`config.mk`:
```
export PLATFORM = asap7
export DESIGN_NAME = lenet_scheduler
export DESIGN_NICKNAME = d
export VERILOG_FILES = /design/src/rtl/lenet_pkg.sv /design/src/rtl/lenet_pp_tracker.sv /design/src/rtl/lenet_scheduler.sv
export SDC_FILE = /design/constraint.sdc
export NUM_CORES = 1
export LEC_CHECK = 0
export ABC_AREA = 0
export BUFFER_PORTS_ARGS = -buffer_cell BUFx2_ASAP7_75t_R
export CORE_ASPECT_RATIO = 2
export CORE_MARGIN = 1
export CORE_UTILIZATION = 62
export CORNER = BC
export DETAILED_ROUTE_END_ITERATION = 8
export HOLD_SLACK_MARGIN = 15.0
export PLACE_DENSITY = 0.82
export SETUP_SLACK_MARGIN = 15.0
export SYNTH_ARGS = -nofsm -noshare
export SYNTH_HDL_FRONTEND = slang
export SYNTH_SLANG_ARGS = --single-unit
```
`constraint.sdc`:
```
# times in ps, capacitances in fF
create_clock -name clk -period 630 [get_ports clk]
set_clock_uncertainty 5 [all_clocks]
set_input_delay 0 -clock clk [delete_from_list [all_inputs] [get_ports clk]]
set_output_delay 0 -clock clk [all_outputs]
set_load 5 [all_outputs]
```
`src/rtl/lenet_pkg.sv`:
```
// Shared definitions for the LeNet frame scheduler: run FSM encoding,
// ping-pong buffer indices and the default frame-count width.
package lenet_pkg;

  // Default width of the frame-count fields.
  localparam int FRAME_W_DEF = 8;

  // Buffer indices for the ping-pong pair (sram c / sram d).
  localparam logic BUF_C = 1'b0;
  localparam logic BUF_D = 1'b1;

  // Run-level FSM states.
  typedef enum logic [1:0] {
    ST_IDLE = 2'd0,
    ST_RUN  = 2'd1,
    ST_DONE = 2'd2
  } run_state_e;

endpackage

```
`src/rtl/lenet_pp_tracker.sv`:
```
// Ping-pong buffer tracker: buffer-full flags, CONV write pointer, FC read
// pointer and the CONV/FC busy flags. Pointers only toggle when the
// LENET_PINGPONG_EN macro is defined; otherwise both stay on sram c and the
// pipeline runs strictly serially.
module lenet_pp_tracker
  import lenet_pkg::*;
(
  input  logic       clk,
  input  logic       srstn,
  input  logic       clr,
  input  logic       conv_start,
  input  logic       fc_go,
  input  logic       conv_done,
  input  logic       fc2_done,
  output logic [1:0] buf_full,
  output logic       conv_wptr,
  output logic       fc_rptr,
  output logic       conv_busy,
  output logic       fc_busy,
  output logic       fc2_done_ok
);

  logic [1:0] buf_full_q, buf_full_d;
  logic       conv_wptr_q, conv_wptr_d;
  logic       fc_rptr_q, fc_rptr_d;
  logic       conv_busy_q, conv_busy_d;
  logic       fc_busy_q, fc_busy_d;
  logic       conv_done_ok;

  // Completion pulses only count when the matching engine was launched.
  assign conv_done_ok = conv_done & conv_busy_q;
  assign fc2_done_ok  = fc2_done & fc_busy_q;

  // Each buffer fills when CONV finishes writing it and drains when FC has
  // consumed it; a clear wins over both.
  genvar gi;
  generate
    for (gi = 0; gi < 2; gi++) begin : g_buf
      assign buf_full_d[gi] = clr ? 1'b0 :
                              (conv_done_ok && (conv_wptr_q == 1'(gi))) ? 1'b1 :
                              (fc2_done_ok && (fc_rptr_q == 1'(gi))) ? 1'b0 :
                              buf_full_q[gi];
    end
  endgenerate

  // Busy flags and pointer advance for the two engines.
  always_comb begin
    conv_wptr_d = conv_wptr_q;
    fc_rptr_d   = fc_rptr_q;
    conv_busy_d = conv_busy_q;
    fc_busy_d   = fc_busy_q;
    if (conv_start) begin
      conv_busy_d = 1'b1;
    end
    if (conv_done_ok) begin
      conv_busy_d = 1'b0;
`ifdef LENET_PINGPONG_EN
      conv_wptr_d = ~conv_wptr_q;
`endif
    end
    if (fc_go) begin
      fc_busy_d = 1'b1;
    end
    if (fc2_done_ok) begin
      fc_busy_d = 1'b0;
`ifdef LENET_PINGPONG_EN
      fc_rptr_d = ~fc_rptr_q;
`endif
    end
    if (clr) begin
      conv_wptr_d = BUF_C;
      fc_rptr_d   = BUF_C;
      conv_busy_d = 1'b0;
      fc_busy_d   = 1'b0;
    end
  end

  // Tracking state registers.
  always_ff @(posedge clk) begin
    if (!srstn) begin
      buf_full_q  <= 2'b00;
      conv_wptr_q <= BUF_C;
      fc_rptr_q   <= BUF_C;
      conv_busy_q <= 1'b0;
      fc_busy_q   <= 1'b0;
    end else begin
      buf_full_q  <= buf_full_d;
      conv_wptr_q <= conv_wptr_d;
      fc_rptr_q   <= fc_rptr_d;
      conv_busy_q <= conv_busy_d;
      fc_busy_q   <= fc_busy_d;
    end
  end

  assign buf_full  = buf_full_q;
  assign conv_wptr = conv_wptr_q;
  assign fc_rptr   = fc_rptr_q;
  assign conv_busy = conv_busy_q;
  assign fc_busy   = fc_busy_q;

endmodule

```
`src/rtl/lenet_scheduler.sv`:
```
// LeNet frame scheduler: runs frame_total frames through CONV and FC,
// alternating the c/d buffers. Define LENET_PINGPONG_EN to overlap CONV of
// frame k+1 with FC of frame k; without it CONV and FC run strictly serially
// on sram c. Issue decisions look only at registered state and drive the
// launch pulses directly in the cycle they are taken.
module lenet_scheduler
  import lenet_pkg::*;
#(
  parameter int FRAME_W = FRAME_W_DEF
) (
  input  logic               clk,
  input  logic               srstn,
  input  logic               start,
  input  logic [FRAME_W-1:0] frame_total,
  input  logic               abort,
  input  logic               conv_done,
  input  logic               fc2_done,
  output logic               conv_start,
  output logic               conv_wsel,
  output logic               fc_go,
  output logic               mem_sel,
  output logic               busy,
  output logic               frame_done,
  output logic               all_done,
  output logic [FRAME_W-1:0] fc_frame_cnt,
  output logic               err
);

  localparam logic [FRAME_W-1:0] CNT_ONE = FRAME_W'(1);
  localparam logic [FRAME_W-1:0] CNT_MAX = {FRAME_W{1'b1}};

  run_state_e         state_q, state_d;
  logic [FRAME_W-1:0] total_q, total_d;
  logic [FRAME_W-1:0] issued_q, issued_d;
  logic [FRAME_W-1:0] cnt_q, cnt_d;
  logic               err_q, err_d;

  logic       start_ok;
  logic       trk_clr;
  logic       can_conv;
  logic       conv_issue;
  logic       fc_issue;
  logic [1:0] buf_full;
  logic       conv_wptr;
  logic       fc_rptr;
  logic       conv_busy;
  logic       fc_busy;
  logic       fc2_done_ok;

  // A run starts only from IDLE with a non-zero frame count; abort wins.
  assign start_ok = (state_q == ST_IDLE) && start && (frame_total != '0) && !abort;
  assign trk_clr  = abort || start_ok;

`ifdef LENET_PINGPONG_EN
  assign can_conv = !buf_full[conv_wptr];
`else
  assign can_conv = !fc_busy && (buf_full == 2'b00);
`endif

  assign conv_issue = (state_q == ST_RUN) && !abort && !conv_busy &&
                      (issued_q < total_q) && can_conv;
  assign fc_issue   = (state_q == ST_RUN) && !abort && !fc_busy && buf_full[fc_rptr];

  lenet_pp_tracker u_trk (
    .clk         (clk),
    .srstn       (srstn),
    .clr         (trk_clr),
    .conv_start  (conv_issue),
    .fc_go       (fc_issue),
    .conv_done   (conv_done),
    .fc2_done    (fc2_done),
    .buf_full    (buf_full),
    .conv_wptr   (conv_wptr),
    .fc_rptr     (fc_rptr),
    .conv_busy   (conv_busy),
    .fc_busy     (fc_busy),
    .fc2_done_ok (fc2_done_ok)
  );

  // Run FSM next state, frame counters and sticky protocol error.
  always_comb begin
    state_d  = state_q;
    total_d  = total_q;
    issued_d = issued_q;
    cnt_d    = cnt_q;
    err_d    = err_q | (conv_done & ~conv_busy) | (fc2_done & ~fc_busy);
    if (abort) begin
      state_d  = ST_IDLE;
      issued_d = '0;
      cnt_d    = '0;
    end else begin
      case (state_q)
        ST_IDLE: begin
          if (start_ok) begin
            state_d  = ST_RUN;
            total_d  = frame_total;
            issued_d = '0;
            cnt_d    = '0;
          end
        end
        ST_RUN: begin
          if (conv_issue && (issued_q != CNT_MAX)) begin
            issued_d = issued_q + CNT_ONE;
          end
          if (fc2_done_ok && (cnt_q != CNT_MAX)) begin
            cnt_d = cnt_q + CNT_ONE;
          end
          if (cnt_d == total_q) begin
            state_d = ST_DONE;
          end
        end
        ST_DONE: begin
          state_d = ST_IDLE;
        end
        default: begin
          state_d = ST_IDLE;
        end
      endcase
    end
  end

  // Run FSM and counter registers.
  always_ff @(posedge clk) begin
    if (!srstn) begin
      state_q  <= ST_IDLE;
      total_q  <= '0;
      issued_q <= '0;
      cnt_q    <= '0;
      err_q    <= 1'b0;
    end else begin
      state_q  <= state_d;
      total_q  <= total_d;
      issued_q <= issued_d;
      cnt_q    <= cnt_d;
      err_q    <= err_d;
    end
  end

  assign conv_start   = conv_issue;
  assign fc_go        = fc_issue;
  assign conv_wsel    = conv_wptr;
  assign mem_sel      = ~fc_rptr;
  assign busy         = (state_q != ST_IDLE);
  assign frame_done   = fc2_done_ok && !abort;
  assign all_done     = (state_q == ST_DONE) && !abort;
  assign fc_frame_cnt = cnt_q;
  assign err          = err_q;

endmodule

```
* Word level (Yosys, flattened, before mapping)
Cells that the tools add are included.
** Word-level totals
- Register bits after elaboration :: 30
- Bits in latches :: 0
- Memory bits (writable) :: 0
- Bits in read-only memories :: 0
- Input bits :: 14
- Memories :: 0
** Cells by class
- Add/subtract/negate cells :: 2
- $mul :: 0
- Divide/modulo/power cells :: 0
- Order comparisons :: 1
- Equality and inequality tests :: 8
- Shift operators :: 0
- Mux-type cells :: 12
- Bitwise gates (word level) :: 10
- Reduce and logical (&&, ||, !) cells :: 32
** Operators by type and width (count)
- $mux W8 :: 5
- $pmux W8 S2 :: 2
- $add A8 B1 Y8 const B :: 2
- $ne A8 B8 Y1 const B :: 2
- $logic_and A1 B1 Y1 :: 14
- $eq A8 B8 Y1 :: 1
- $lt A8 B8 Y1 :: 1
- $reduce_bool A8 Y1 :: 1
- $reduce_and A3 Y1 :: 2
- $reduce_bool A2 Y1 :: 3
- $reduce_or A3 Y1 :: 2
- $and A1 B1 Y1 :: 4
- $logic_not A2 Y1 :: 2
- $mux W2 :: 2
- $ne A2 B1 Y1 const B :: 2
- $not A1 Y1 :: 4
- $pmux W2 S2 :: 1
- $reduce_and A2 Y1 :: 2
- $reduce_or A2 Y1 :: 2
- $logic_not A1 Y1 :: 3
- $eq A2 B1 Y1 const B :: 1
- $eq A2 B2 Y1 const B :: 1
- $mux W1 :: 2
- $ne A2 B2 Y1 const B :: 1
- other kinds (2) :: 3

* Depth between registers and ports, before layout
Gate-level depths: netlist (run 1).
- Word-level depth :: 8
- Depth in mapped cells :: 9
- Gate-level depth less buffers :: 7

* Cells and area by module
Synthesis (run 1) repeated with hierarchy kept, for this count alone.
** Second synthesis, totals
- Cell total of the unflattened synthesis :: 244
- Area, all modules :: 29.816 um^2
** Modules (own cells, without submodules)
- lenet_scheduler :: instances 1, cells an instance 224, area each 27.469 um^2
- lenet_pp_tracker :: instances 1, cells an instance 20, area each 2.347 um^2

* Worst setup path after synthesis (run 1)
OpenSTA, ideal clock, no wires.
- Path type :: reg-to-reg
- From :: register cnt_q[6], in the netlist fc_frame_cnt[6]
- To :: register state_q[0]
- Setup time :: 8.8 ps
- Data arrival time :: 214.9 ps
- Path slack :: 401.3 ps
- Cell stages (with the launch flop) :: 10
- Period minus slack after synthesis :: 228.7 ps
- Cell sequence :: DFFHQNx1 > OR4x1 > OA211x2 > BUFx6f > BUFx12f > NAND2x2 > AND4x1 > OA211x2 > AND4x2 > NOR2x2
** On the way
- Longest elaborated chain between the ends :: 8
- Elaborated cells on any way between the ends :: 9
- Classes of those cells :: add/sub: 1; eq/ne: 3; mux: 3; reduce/logical: 2
** Ends and longest elaborated chain
- start: declaration :: RTL line lenet_scheduler.sv:35 : logic [FRAME_W-1:0] cnt_q, cnt_d;
- start signal: assignment :: RTL line lenet_scheduler.sv:134 : cnt_q <= cnt_d;
- parallel branches: the longest is 2 deep, another holds $add A8 B1 Y8
- $mux W8 * :: RTL line lenet_scheduler.sv:105 : if (fc2_done_ok && (cnt_q != CNT_MAX)) begin
- $mux W8 * :: RTL line lenet_scheduler.sv:92 : case (state_q)
- $mux W8 * :: RTL line lenet_scheduler.sv:87 : if (abort) begin
- $eq A8 B8 Y1 * :: RTL line lenet_scheduler.sv:108 : if (cnt_d == total_q) begin
- $ne A2 B1 Y1 (no line) *
- $reduce_and A2 Y1 (no line) *
- end signal: assignment :: RTL line lenet_scheduler.sv:131 : state_q <= state_d;
- end: declaration :: RTL line lenet_scheduler.sv:32 : run_state_e state_q, state_d;
Every way passes the cells marked *. The select of a mux whose other input is x is not followed.
A chain may end at the register's enable or synchronous reset.

* Final worst setup path (run 1)
- From :: register cnt_q[0], in the netlist fc_frame_cnt[0]
- To :: register state_q[1]
The elaborated chain is that of the path after synthesis.

==> results.yml, run 1 <==
layout:
  nets: 323
  diodes: 0
  final_cell_mix: "78 x BUFx2, 36 x INVx1, 30 x DFFHQNx1"
  area_growth_pct: 25.6
  final_util: 0.820
  drive_above_1_share: 0.443
  final_common_cell: "BUFx2"
  fin_area_um2: 35.4
  fill_cells: 220
  final_cells: 377
drt:
  routed_wl_um: 637
  viasPerCell: 6.31
  ant_nets: 0
  drt_iter0_markers: 48
  dr_total_vias: 2377
  routedWlPerCell_um: 1.69
  drc_errors: 0
  first_pass_iters: 3
global_routing:
  grt_pass1_wl_mm: 1.01
  groute.usage.overall: 0.103
  grt_pass1_vias: 2340
  grt_overflow: 0
  grt_max_degree: 17
floorplan:
  chipHeight_um: 11.5
  dieArea_um2: 78.0
  chipWidth_um: 6.76
  design.portCount: 30
  core_um2: 43.1
  initial_core_util: 0.653
  rows: 34
timing:
  setup_viol: 0
  setup_slack_ps: 391
  slew_headroom: 0.736
  fmax_mhz: 4190
  drv_slew: 0
  layout_min_cycle_time_ps: 239
  whs_ps: 15.9
  fin_setup_tns_ps: 0
  hold_viol: 0
  min_period_over_period: 0.379
  rsz0062_at_grt: "false"
  worst_pin_slew_ps: 84.5
critical_path:
  cp_data_required_time_ps: 653
  start_kind: "flip-flop"
  cpPeakStageDelay_ps: 51
  crit_path_end_kind: "flip-flop"
  crit_chain: "OR4x1, OR5x1, OR3x1, AND3x1, OAI22x1, OA211x2, AND4x1"
  worstPathMaxFanout: 5
  worst-setup-path-type: "flip-flop to flip-flop"
  slowest_stage: "DFFHQNx1"
  arrival_ps: 262
  critical_path_buf_inv_count: 0
  cpLargestDelayFamily: "simple AND/OR/NAND/NOR gates"
min_path:
  hold_class: "primary input to flip-flop"
logic_synthesis:
  synth.top_cell.area_share: 0.311
  synth_compound_area_frac: 0.269
  synth_comb_area_leader: "compound AO/OA/AOI/OAI gates"
  seq_area_frac_synth: 0.311
  ys_ff_latch: 30
  yosysUniqueCellTypes: 36
  ys_warn_count: 1
  yosys.area.top_type: "DFFHQNx1"
  syn_inst: 238
  synthSimpleGateAreaFrac: 0.265
  postSynthAreaPerCell_um2: 0.118
  synth_nets: 252
  synthFlopType: "DFFHQNx1"
  synth.top_cells.by_area: "DFFHQNx1 31%, AO21x1 8.4%, AND3x1 5.6%, INVx1 5.6%, AND2x2 5.3%"
  netlist_area_um2: 28.2
  synthXorXnorAreaFrac: 0.0570
  async_flop_share: 0
  synth_fa_ha_area_frac: 0.00466
clocking:
  htree_levels: 2
  cts.path.max_buffers: 2
  clk_latency_ps: 37
  cts_buffers: 5
  tritoncts: "built"
  cts_setup_buffers: 0
  cts.sinks: 30
  root_buffer: "BUFx2"
  clk_pin_slew_ps: 22
place:
  dp.cells: 324
  dpl_worst_slack_ps: 391
  place_area_um2: 31.2
  portBuffers: 27
  gp_congestion: 0.550
  dpl.hpwl_um: 465
flow_run:
  cap_viol_max_count: 0
outcome:
  status: "finished, final reports clean"
pwr:
  p_per_area_nw_per_um2: 4730
  peakVddDrop_v: 0.00213
  power_leakage_nw: 22.3
  total_power_mw: 0.167
==> synthesized netlist by cell type, types with 2 or more instances <==
library cell and instances:
AND3x1 18, AO32x1 5, OA21x2 9, AO21x1 27
AND5x1 2, XOR2x2 2, INVx1 36, AOI21x1 6
OR4x1 6, OR5x1 2, AO22x1 3, XNOR2x2 8
DFFHQNx1 30, OAI21x1 2, NAND2x2 2, OA211x2 11
AO221x1 3, AND2x2 17, NOR2x1 4, OR3x1 4
NAND2x1 15, OA22x2 2, BUFx2 7, AND4x1 5
==> power by group <==
| group | internal (mW) | leakage, nW | switching (mW) |
|---|---|---|---|
| Combinational | 0.0186 | 16.7 | 0.0153 |
| Clock | 0.0320 | 0.674 | 0.0257 |
| Sequential | 0.0736 | 4.91 | 0.00219 |
==> flip-flops by register name (all words and copies together), names as in the netlist <==
register and flops:
u_trk.buf_full 1, total_q 8, u_trk.fc_busy 1, issued_q 8, state_q 2, fc_frame_cnt 8, err 1, u_trk.conv_busy 1
==> path summary, 6_finish.rpt <==
check	start	to	slack, ps	depth (start not counted)
max	fc_frame_cnt[0]$_SDFFE_PP0P_	state_q[1]$_SDFFE_PP0P_	391	7
min	frame_total[6]	total_q[6]$_SDFFE_PN0P_	16	5
max reg2reg	fc_frame_cnt[0]$_SDFFE_PP0P_	state_q[1]$_SDFFE_PP0P_	391	7
min reg2reg	issued_q[7]$_SDFFE_PP0P_	issued_q[7]$_SDFFE_PP0P_	39	1
==> cells by family (layout without fill, tap and decap cells) <==
| logic type | Yosys count | count (layout) |
|---|---|---|
| AO/OA/AOI/OAI | 70 | 70 |
| XOR/XNOR | 10 | 10 |
| adder cells (fa/ha/maj) | 1 | 1 |
| buffers and inverters | 46 | 117 |
| flip-flops | 30 | 30 |
| other | 2 | 2 |
| AND/OR/NAND/NOR | 79 | 79 |
==> routing by layer <==
metal	routed length [µm]	share of wire	up-vias	GRT usage
M7	0	0	-	0
M6	0	0	0	0
M5	30	0.047	0	0.0446
M4	41	0.064	26	0.0254
M3	372	0.58	125	0.245
M2	192	0.30	1258	0.177
M1	-	-	968	-
==> worst register-to-register path, stage by stage (launching register included) <==
cell and delay [ps]:
DFFHQNx1 51, OR4x1 33, OR5x1 47, OR3x1 24, AND3x1 14, OAI22x1 13
OA211x2 22, AND4x1 21
==> what timing repair did <==
action,in CTS,in global routing
resized for setup,0,0
hold buffers,46,0
endpoints found under the hold margin,18,0
==> area by class of cell <==
| class | count | area [µm²] | area share |
|---|---|---|---|
| Sequential cell | 30 | 8.75 | 0.247 |
| Tap cell | 68 | 1.98 | 0.0561 |
| Tie cell | 2 | 0.0875 | 0.00247 |
| Timing Repair Buffer | 73 | 5.32 | 0.150 |
| Multi-Input combinational cell | 160 | 16.8 | 0.474 |
| Clock buffer | 7 | 0.831 | 0.0235 |
| Inverter | 37 | 1.63 | 0.0462 |
Note: power is estimated with default switching activity, not from simulation.
==> inputs of run 2 (changes only) <==
--- a/config.mk
+++ b/config.mk
@@ -9,11 +9,11 @@
 export BUFFER_PORTS_ARGS = -buffer_cell BUFx2_ASAP7_75t_R
 export CORE_ASPECT_RATIO = 2
 export CORE_MARGIN = 1
-export CORE_UTILIZATION = 62
+export CORE_UTILIZATION = 58
 export CORNER = BC
 export DETAILED_ROUTE_END_ITERATION = 8
 export HOLD_SLACK_MARGIN = 15.0
-export PLACE_DENSITY = 0.82
+export PLACE_DENSITY = 0.78
 export SETUP_SLACK_MARGIN = 15.0
 export SYNTH_ARGS = -nofsm -noshare
 export SYNTH_HDL_FRONTEND = slang
==> constraint.sdc (replaced) <==
# times in ps, capacitances in fF
create_clock -name clk -period 240 [get_ports clk]
set_clock_uncertainty 5 [all_clocks]
set_input_delay 0 -clock clk [delete_from_list [all_inputs] [get_ports clk]]
set_output_delay 0 -clock clk [all_outputs]
set_load 5 [all_outputs]
==> run 2 against run 1 <==
Register-to-register slack got worse by 370 ps. Highest routed layer unchanged. Largest power group unchanged. Sequential power increased to 2.6 times the previous value. Fmax increased by 8.6%. Hold slack improved by 2.5 ps.
==> results.yml, run 2 (synthesized netlist as in run 1, its figures left out) <==
drt:
  drc_errors: 0
  wl_m4_um: 41
  routed_wl_um: 666
  drt-m2-wl_um: 221
  routedWlPerCell_um: 1.65
  first_pass_iters: 3
  ant_nets: 0
  routed-wl-m3_um: 384
  viasPerCell: 6.17
  drt_iter0_markers: 61
  dr_total_vias: 2487
critical_path:
  start_kind: "flip-flop"
  timing.rr.start: "fc_frame_cnt[2]$_SDFFE_PP0P_"
  arrival_ps: 244
  cp_data_required_time_ps: 264
  worstPathMaxFanout: 5
  startpoint: "fc_frame_cnt[2]$_SDFFE_PP0P_"
  worst-setup-path-type: "flip-flop to flip-flop"
  crit_path_end_kind: "flip-flop"
global_routing:
  grt_use_m2: 0.193
  grt_max_degree: 16
  grt_pass1_wl_mm: 1.07
  groute.usage.overall: 0.103
  grt_overflow: 0
  m3_usage: 0.240
  use_m4: 0.0235
  grt_pass1_vias: 2386
  busiest_layer: "M3"
clocking:
  tritoncts: "built"
  cts.sinks: 30
  cts.path.max_buffers: 2
  root_buffer: "BUFx2"
  cts_buffers: 5
  htree_levels: 2
  clk_pin_slew_ps: 22
  clk_latency_ps: 38
floorplan:
  rows: 36
  dieArea_um2: 82.1
  chipWidth_um: 6.93
  design.portCount: 30
  chipHeight_um: 11.9
  initial_core_util: 0.596
  core_um2: 47.2
timing:
  layout_min_cycle_time_ps: 220
  fin_setup_tns_ps: 0
  drv_slew: 0
  rsz0062_at_grt: "true"
  setup_viol: 0
  slew_headroom: 0.871
  min_period_over_period: 0.916
  hold_viol: 0
  worst_pin_slew_ps: 41.2
  fmax_mhz: 4550
pwr:
  p_per_area_nw_per_um2: 11600
  power_leakage_nw: 25.2
  peakVddDrop_v: 0.00470
min_path:
  hold_start: "fc2_done"
  hold_class: "primary input to flip-flop"
layout:
  fill_cells: 246
  nets: 344
  diodes: 0
  fin_area_um2: 37.4
  area_growth_pct: 33.0
  final_common_cell: "BUFx2"
  drive_above_1_share: 0.489
  final_cell_mix: "79 x BUFx2, 36 x INVx1, 29 x DFFHQNx1"
outcome:
  status: "finished, final reports clean"
flow_run:
  cap_viol_max_count: 0
place:
  gp_congestion: 0.534
  portBuffers: 27
  dpl.hpwl_um: 462
  place_area_um2: 32.8
==> run 2: path summary, 6_finish.rpt <==
check                                    end  slack [ps]  cells past startpoint
setup / recovery     state_q[1]$_SDFFE_PP0P_          20                      7
hold reg to reg     issued_q[7]$_SDFFE_PP0P_          40                      1
setup reg to reg     state_q[1]$_SDFFE_PP0P_          20                      7
hold / removal    u_trk.fc_busy$_SDFFE_PP0P_          18                      6
==> run 2: repair_timing <==
action	in CTS	in global routing
setup buffers	2	2
endpoints found under the setup margin	1	6
pin swaps	1	1
gates resized for setup	0	2
endpoints found under the hold margin	18	0
hold buffers	46	0
gates cloned	0	0
==> run 2: metrics by stage <==
stage | hold slack, ps | power, mW | worst slack (ps) | cells | utilization
6_report | 18.3 | 0.434 | 20.2 | 403 | 0.793
5_1_grt | 17.3 | 0.443 | 14.7 | 403 | 0.793
4_1_cts | 17.1 | 0.430 | 16.2 | 401 | 0.788
3_5_place_dp | 18.4 | 0.283 | 13.2 | 345 | 0.694
3_3_place_gp | 18.3 | 0.282 | 14.3 | 345 | 0.694
2_1_floorplan | 4.69 | 0.266 | 13.1 | 238 | -
==> run 2: worst max-delay path, cell delays in order, from the launching register on <==
cell and delay, ps:
DFFHQNx1 46, OR4x1 29, OR5x1 40, OR3x1 24, AND3x1 13, OAI22x1 12
OA211x2 21, AND4x1 21
==> run 2: metal layers <==
metal,vias up,part of all wire
M5,0,0.026
M2,1338,0.33
M1,1011,-
M3,123,0.58
M6,0,0
M4,15,0.062
M7,-,0
==> run 2: final cells by class <==
cell class                      count  area, µm²  area share
Sequential cell                    30       8.76       0.234
Tie cell                            2     0.0875     0.00234
Tap cell                           72       2.10      0.0561
Inverter                           37       1.63      0.0436
Clock buffer                        8      0.787      0.0210
Timing Repair Buffer               94       7.28       0.194
Multi-Input combinational cell    160       16.8       0.449
==> run 2: power by group <==
group / switching, mW / total [mW] / leakage [nW] / internal [mW]
clock: 0.0680 / 0.139 / 0.576 / 0.0711
combinational: 0.0436 / 0.0973 / 19.7 / 0.0537
sequential: 0.00411 / 0.197 / 4.96 / 0.193
total: 0.116 / 0.434 / 25.2 / 0.318
==> inputs of run 3 (changes only) <==
--- a/config.mk
+++ b/config.mk
@@ -9,11 +9,12 @@
 export BUFFER_PORTS_ARGS = -buffer_cell BUFx2_ASAP7_75t_R
 export CORE_ASPECT_RATIO = 2
 export CORE_MARGIN = 1
-export CORE_UTILIZATION = 58
+export CORE_UTILIZATION = 59
 export CORNER = BC
+export CTS_BUF_LIST = BUFx2_ASAP7_75t_R
 export DETAILED_ROUTE_END_ITERATION = 8
 export HOLD_SLACK_MARGIN = 15.0
-export PLACE_DENSITY = 0.78
+export PLACE_DENSITY = 0.79
 export SETUP_SLACK_MARGIN = 15.0
 export SYNTH_ARGS = -nofsm -noshare
 export SYNTH_HDL_FRONTEND = slang
==> run 3 against run 2 <==
Hold slack got worse by 2.7 ps. Largest cell class unchanged. Sequential cell count unchanged. Sequential share of layout area increased by 0.48 points. Sequential power about the same. Routed wire length decreased by 3.6%. Clock-buffer cell count decreased by 2. Critical path depth unchanged.
==> results.yml, run 3 (synthesized netlist as in run 1, its figures left out) <==
critical_path:
  r2r_slack_ps: 16
  critical_path_buf_inv_count: 0
  cp_data_required_time_ps: 267
  worst-setup-path-type: "flip-flop to flip-flop"
  cpLargestDelayFamily: "compound AO/OA/AOI/OAI gates"
  crit_path_end_kind: "flip-flop"
  timing.rr.start: "fc_frame_cnt[3]$_SDFFE_PP0P_"
  cpPeakStageDelay_ps: 45
  crit_chain: "OR4x1, OA211x2, AND2x2, AO32x1, OA31x2, AND4x2, NOR2x2"
  arrival_ps: 251
  slowest_stage: "DFFHQNx1"
  timing.rr.end: "state_q[0]$_SDFFE_PP0P_"
  start_kind: "flip-flop"
  worstPathMaxFanout: 12
  r2r_cells: 7
drt:
  ant_nets: 0
  viasPerCell: 6.18
  wl_m4_um: 46
  drt_iter0_markers: 63
  drc_errors: 0
  routed_wl_um: 642
  drt-m2-wl_um: 194
  routed-wl-m3_um: 371
  first_pass_iters: 4
  dr_total_vias: 2454
  routedWlPerCell_um: 1.62
outcome:
  status: "finished, final reports clean"
clocking:
  clk_pin_slew_ps: 22
  cts.sinks: 30
  cts.path.max_buffers: 2
  root_buffer: "BUFx2"
  htree_levels: 2
  tritoncts: "built"
  clk_latency_ps: 37
  cts_buffers: 5
layout:
  nets: 340
  area_growth_pct: 30.3
  drive_above_1_share: 0.480
  final_cells: 397
  final_common_cell: "BUFx2"
  diodes: 0
  final_cell_mix: "78 x BUFx2, 36 x INVx1, 29 x DFFHQNx1"
floorplan:
  core_um2: 45.4
  design.portCount: 30
  dieArea_um2: 81.0
  initial_core_util: 0.620
  chipHeight_um: 11.8
  chipWidth_um: 6.88
  rows: 35
min_path:
  worstHoldEndpoint: "total_q[7]$_SDFFE_PN0P_"
  hold_start: "frame_total[7]"
  hold_class: "primary input to flip-flop"
  holdPathStages: 5
global_routing:
  grt_pass1_wl_mm: 1.06
  grt_pass1_vias: 2454
  grt_overflow: 0
  grt_max_degree: 16
  groute.usage.overall: 0.101
timing:
  worst_pin_slew_ps: 50.1
  rsz0062_at_grt: "true"
  slew_headroom: 0.843
  drv_slew: 0
  fin_setup_tns_ps: 0
  hold_viol: 0
  layout_min_cycle_time_ps: 224
  fmax_mhz: 4460
  setup_viol: 0
  min_period_over_period: 0.934
pwr:
  power_leakage_nw: 24.3
  peakVddDrop_v: 0.00581
  p_per_area_nw_per_um2: 10800
  total_power_mw: 0.397
flow_run:
  cap_viol_max_count: 0
place:
  portBuffers: 27
  dpl.hpwl_um: 471
  gp_congestion: 0.550
  dp.cells: 339
run 3: metal layers:
layer  share of wire  track usage
M4             0.072       0.0241
M2              0.30        0.169
M3              0.58        0.250
M5             0.047       0.0377
M7                 0            0
M6                 0            0
run 3: worst min-delay path, cell delays in order:
cell and delay [ps]:
BUFx2 10, BUFx2 14, BUFx2 13, OA211x2 21, BUFx2 13
run 3: timing repair:
item,in CTS,in global routing
setup endpoints to repair,2,7
gates resized for setup,0,1
setup buffers,2,3
pin swaps,2,1
hold buffers,44,1
endpoints found under the hold margin,19,1
run 3: final cells by class:
cell class	count	area, µm²
Multi-Input combinational cell	160	16.8
Sequential cell	30	8.76
Fill cell	237	8.73
Timing Repair Buffer	90	6.82
Tap cell	70	2.04
Inverter	37	1.63
Clock buffer	6	0.437
Clock inverter	2	0.117
Tie cell	2	0.0875
run 3: how the worst max path moves through the flow:
stage | startpoint | to | cells past startpoint
after floorplan | fc_frame_cnt[0]$_SDFFE_PP0P_ | state_q[0]$_SDFFE_PP0P_ | 9
after global placement | fc_frame_cnt[3]$_SDFFE_PP0P_ | state_q[0]$_SDFFE_PP0P_ | 7
after detailed placement | fc_frame_cnt[3]$_SDFFE_PP0P_ | state_q[0]$_SDFFE_PP0P_ | 7
after CTS | u_trk.conv_busy$_SDFFE_PP0P_ | issued_q[1]$_SDFFE_PP0P_ | 7
after global routing | fc_frame_cnt[3]$_SDFFE_PP0P_ | state_q[0]$_SDFFE_PP0P_ | 7
final | fc_frame_cnt[3]$_SDFFE_PP0P_ | state_q[0]$_SDFFE_PP0P_ | 7
run 3: power breakdown:
group | switching, mW | internal (mW)
sequential | 0.00444 | 0.193
combinational | 0.0424 | 0.0528
clock | 0.0687 | 0.0360
run 3: metrics by stage:
| step | cell area (µm²) | util | setup slack (ps) | hold slack, ps |
|---|---|---|---|---|
| after floorplan | 28.2 | - | 13.1 | 4.69 |
| after global placement | 32.4 | 0.713 | 11.2 | 18.6 |
| after detailed placement | 32.4 | 0.713 | 8.19 | 19.1 |
| after CTS | 36.3 | 0.800 | 15.9 | 15.5 |
| after global routing | 36.7 | 0.808 | 9.94 | 16.2 |
| final | 36.7 | 0.808 | 15.8 | 15.6 |
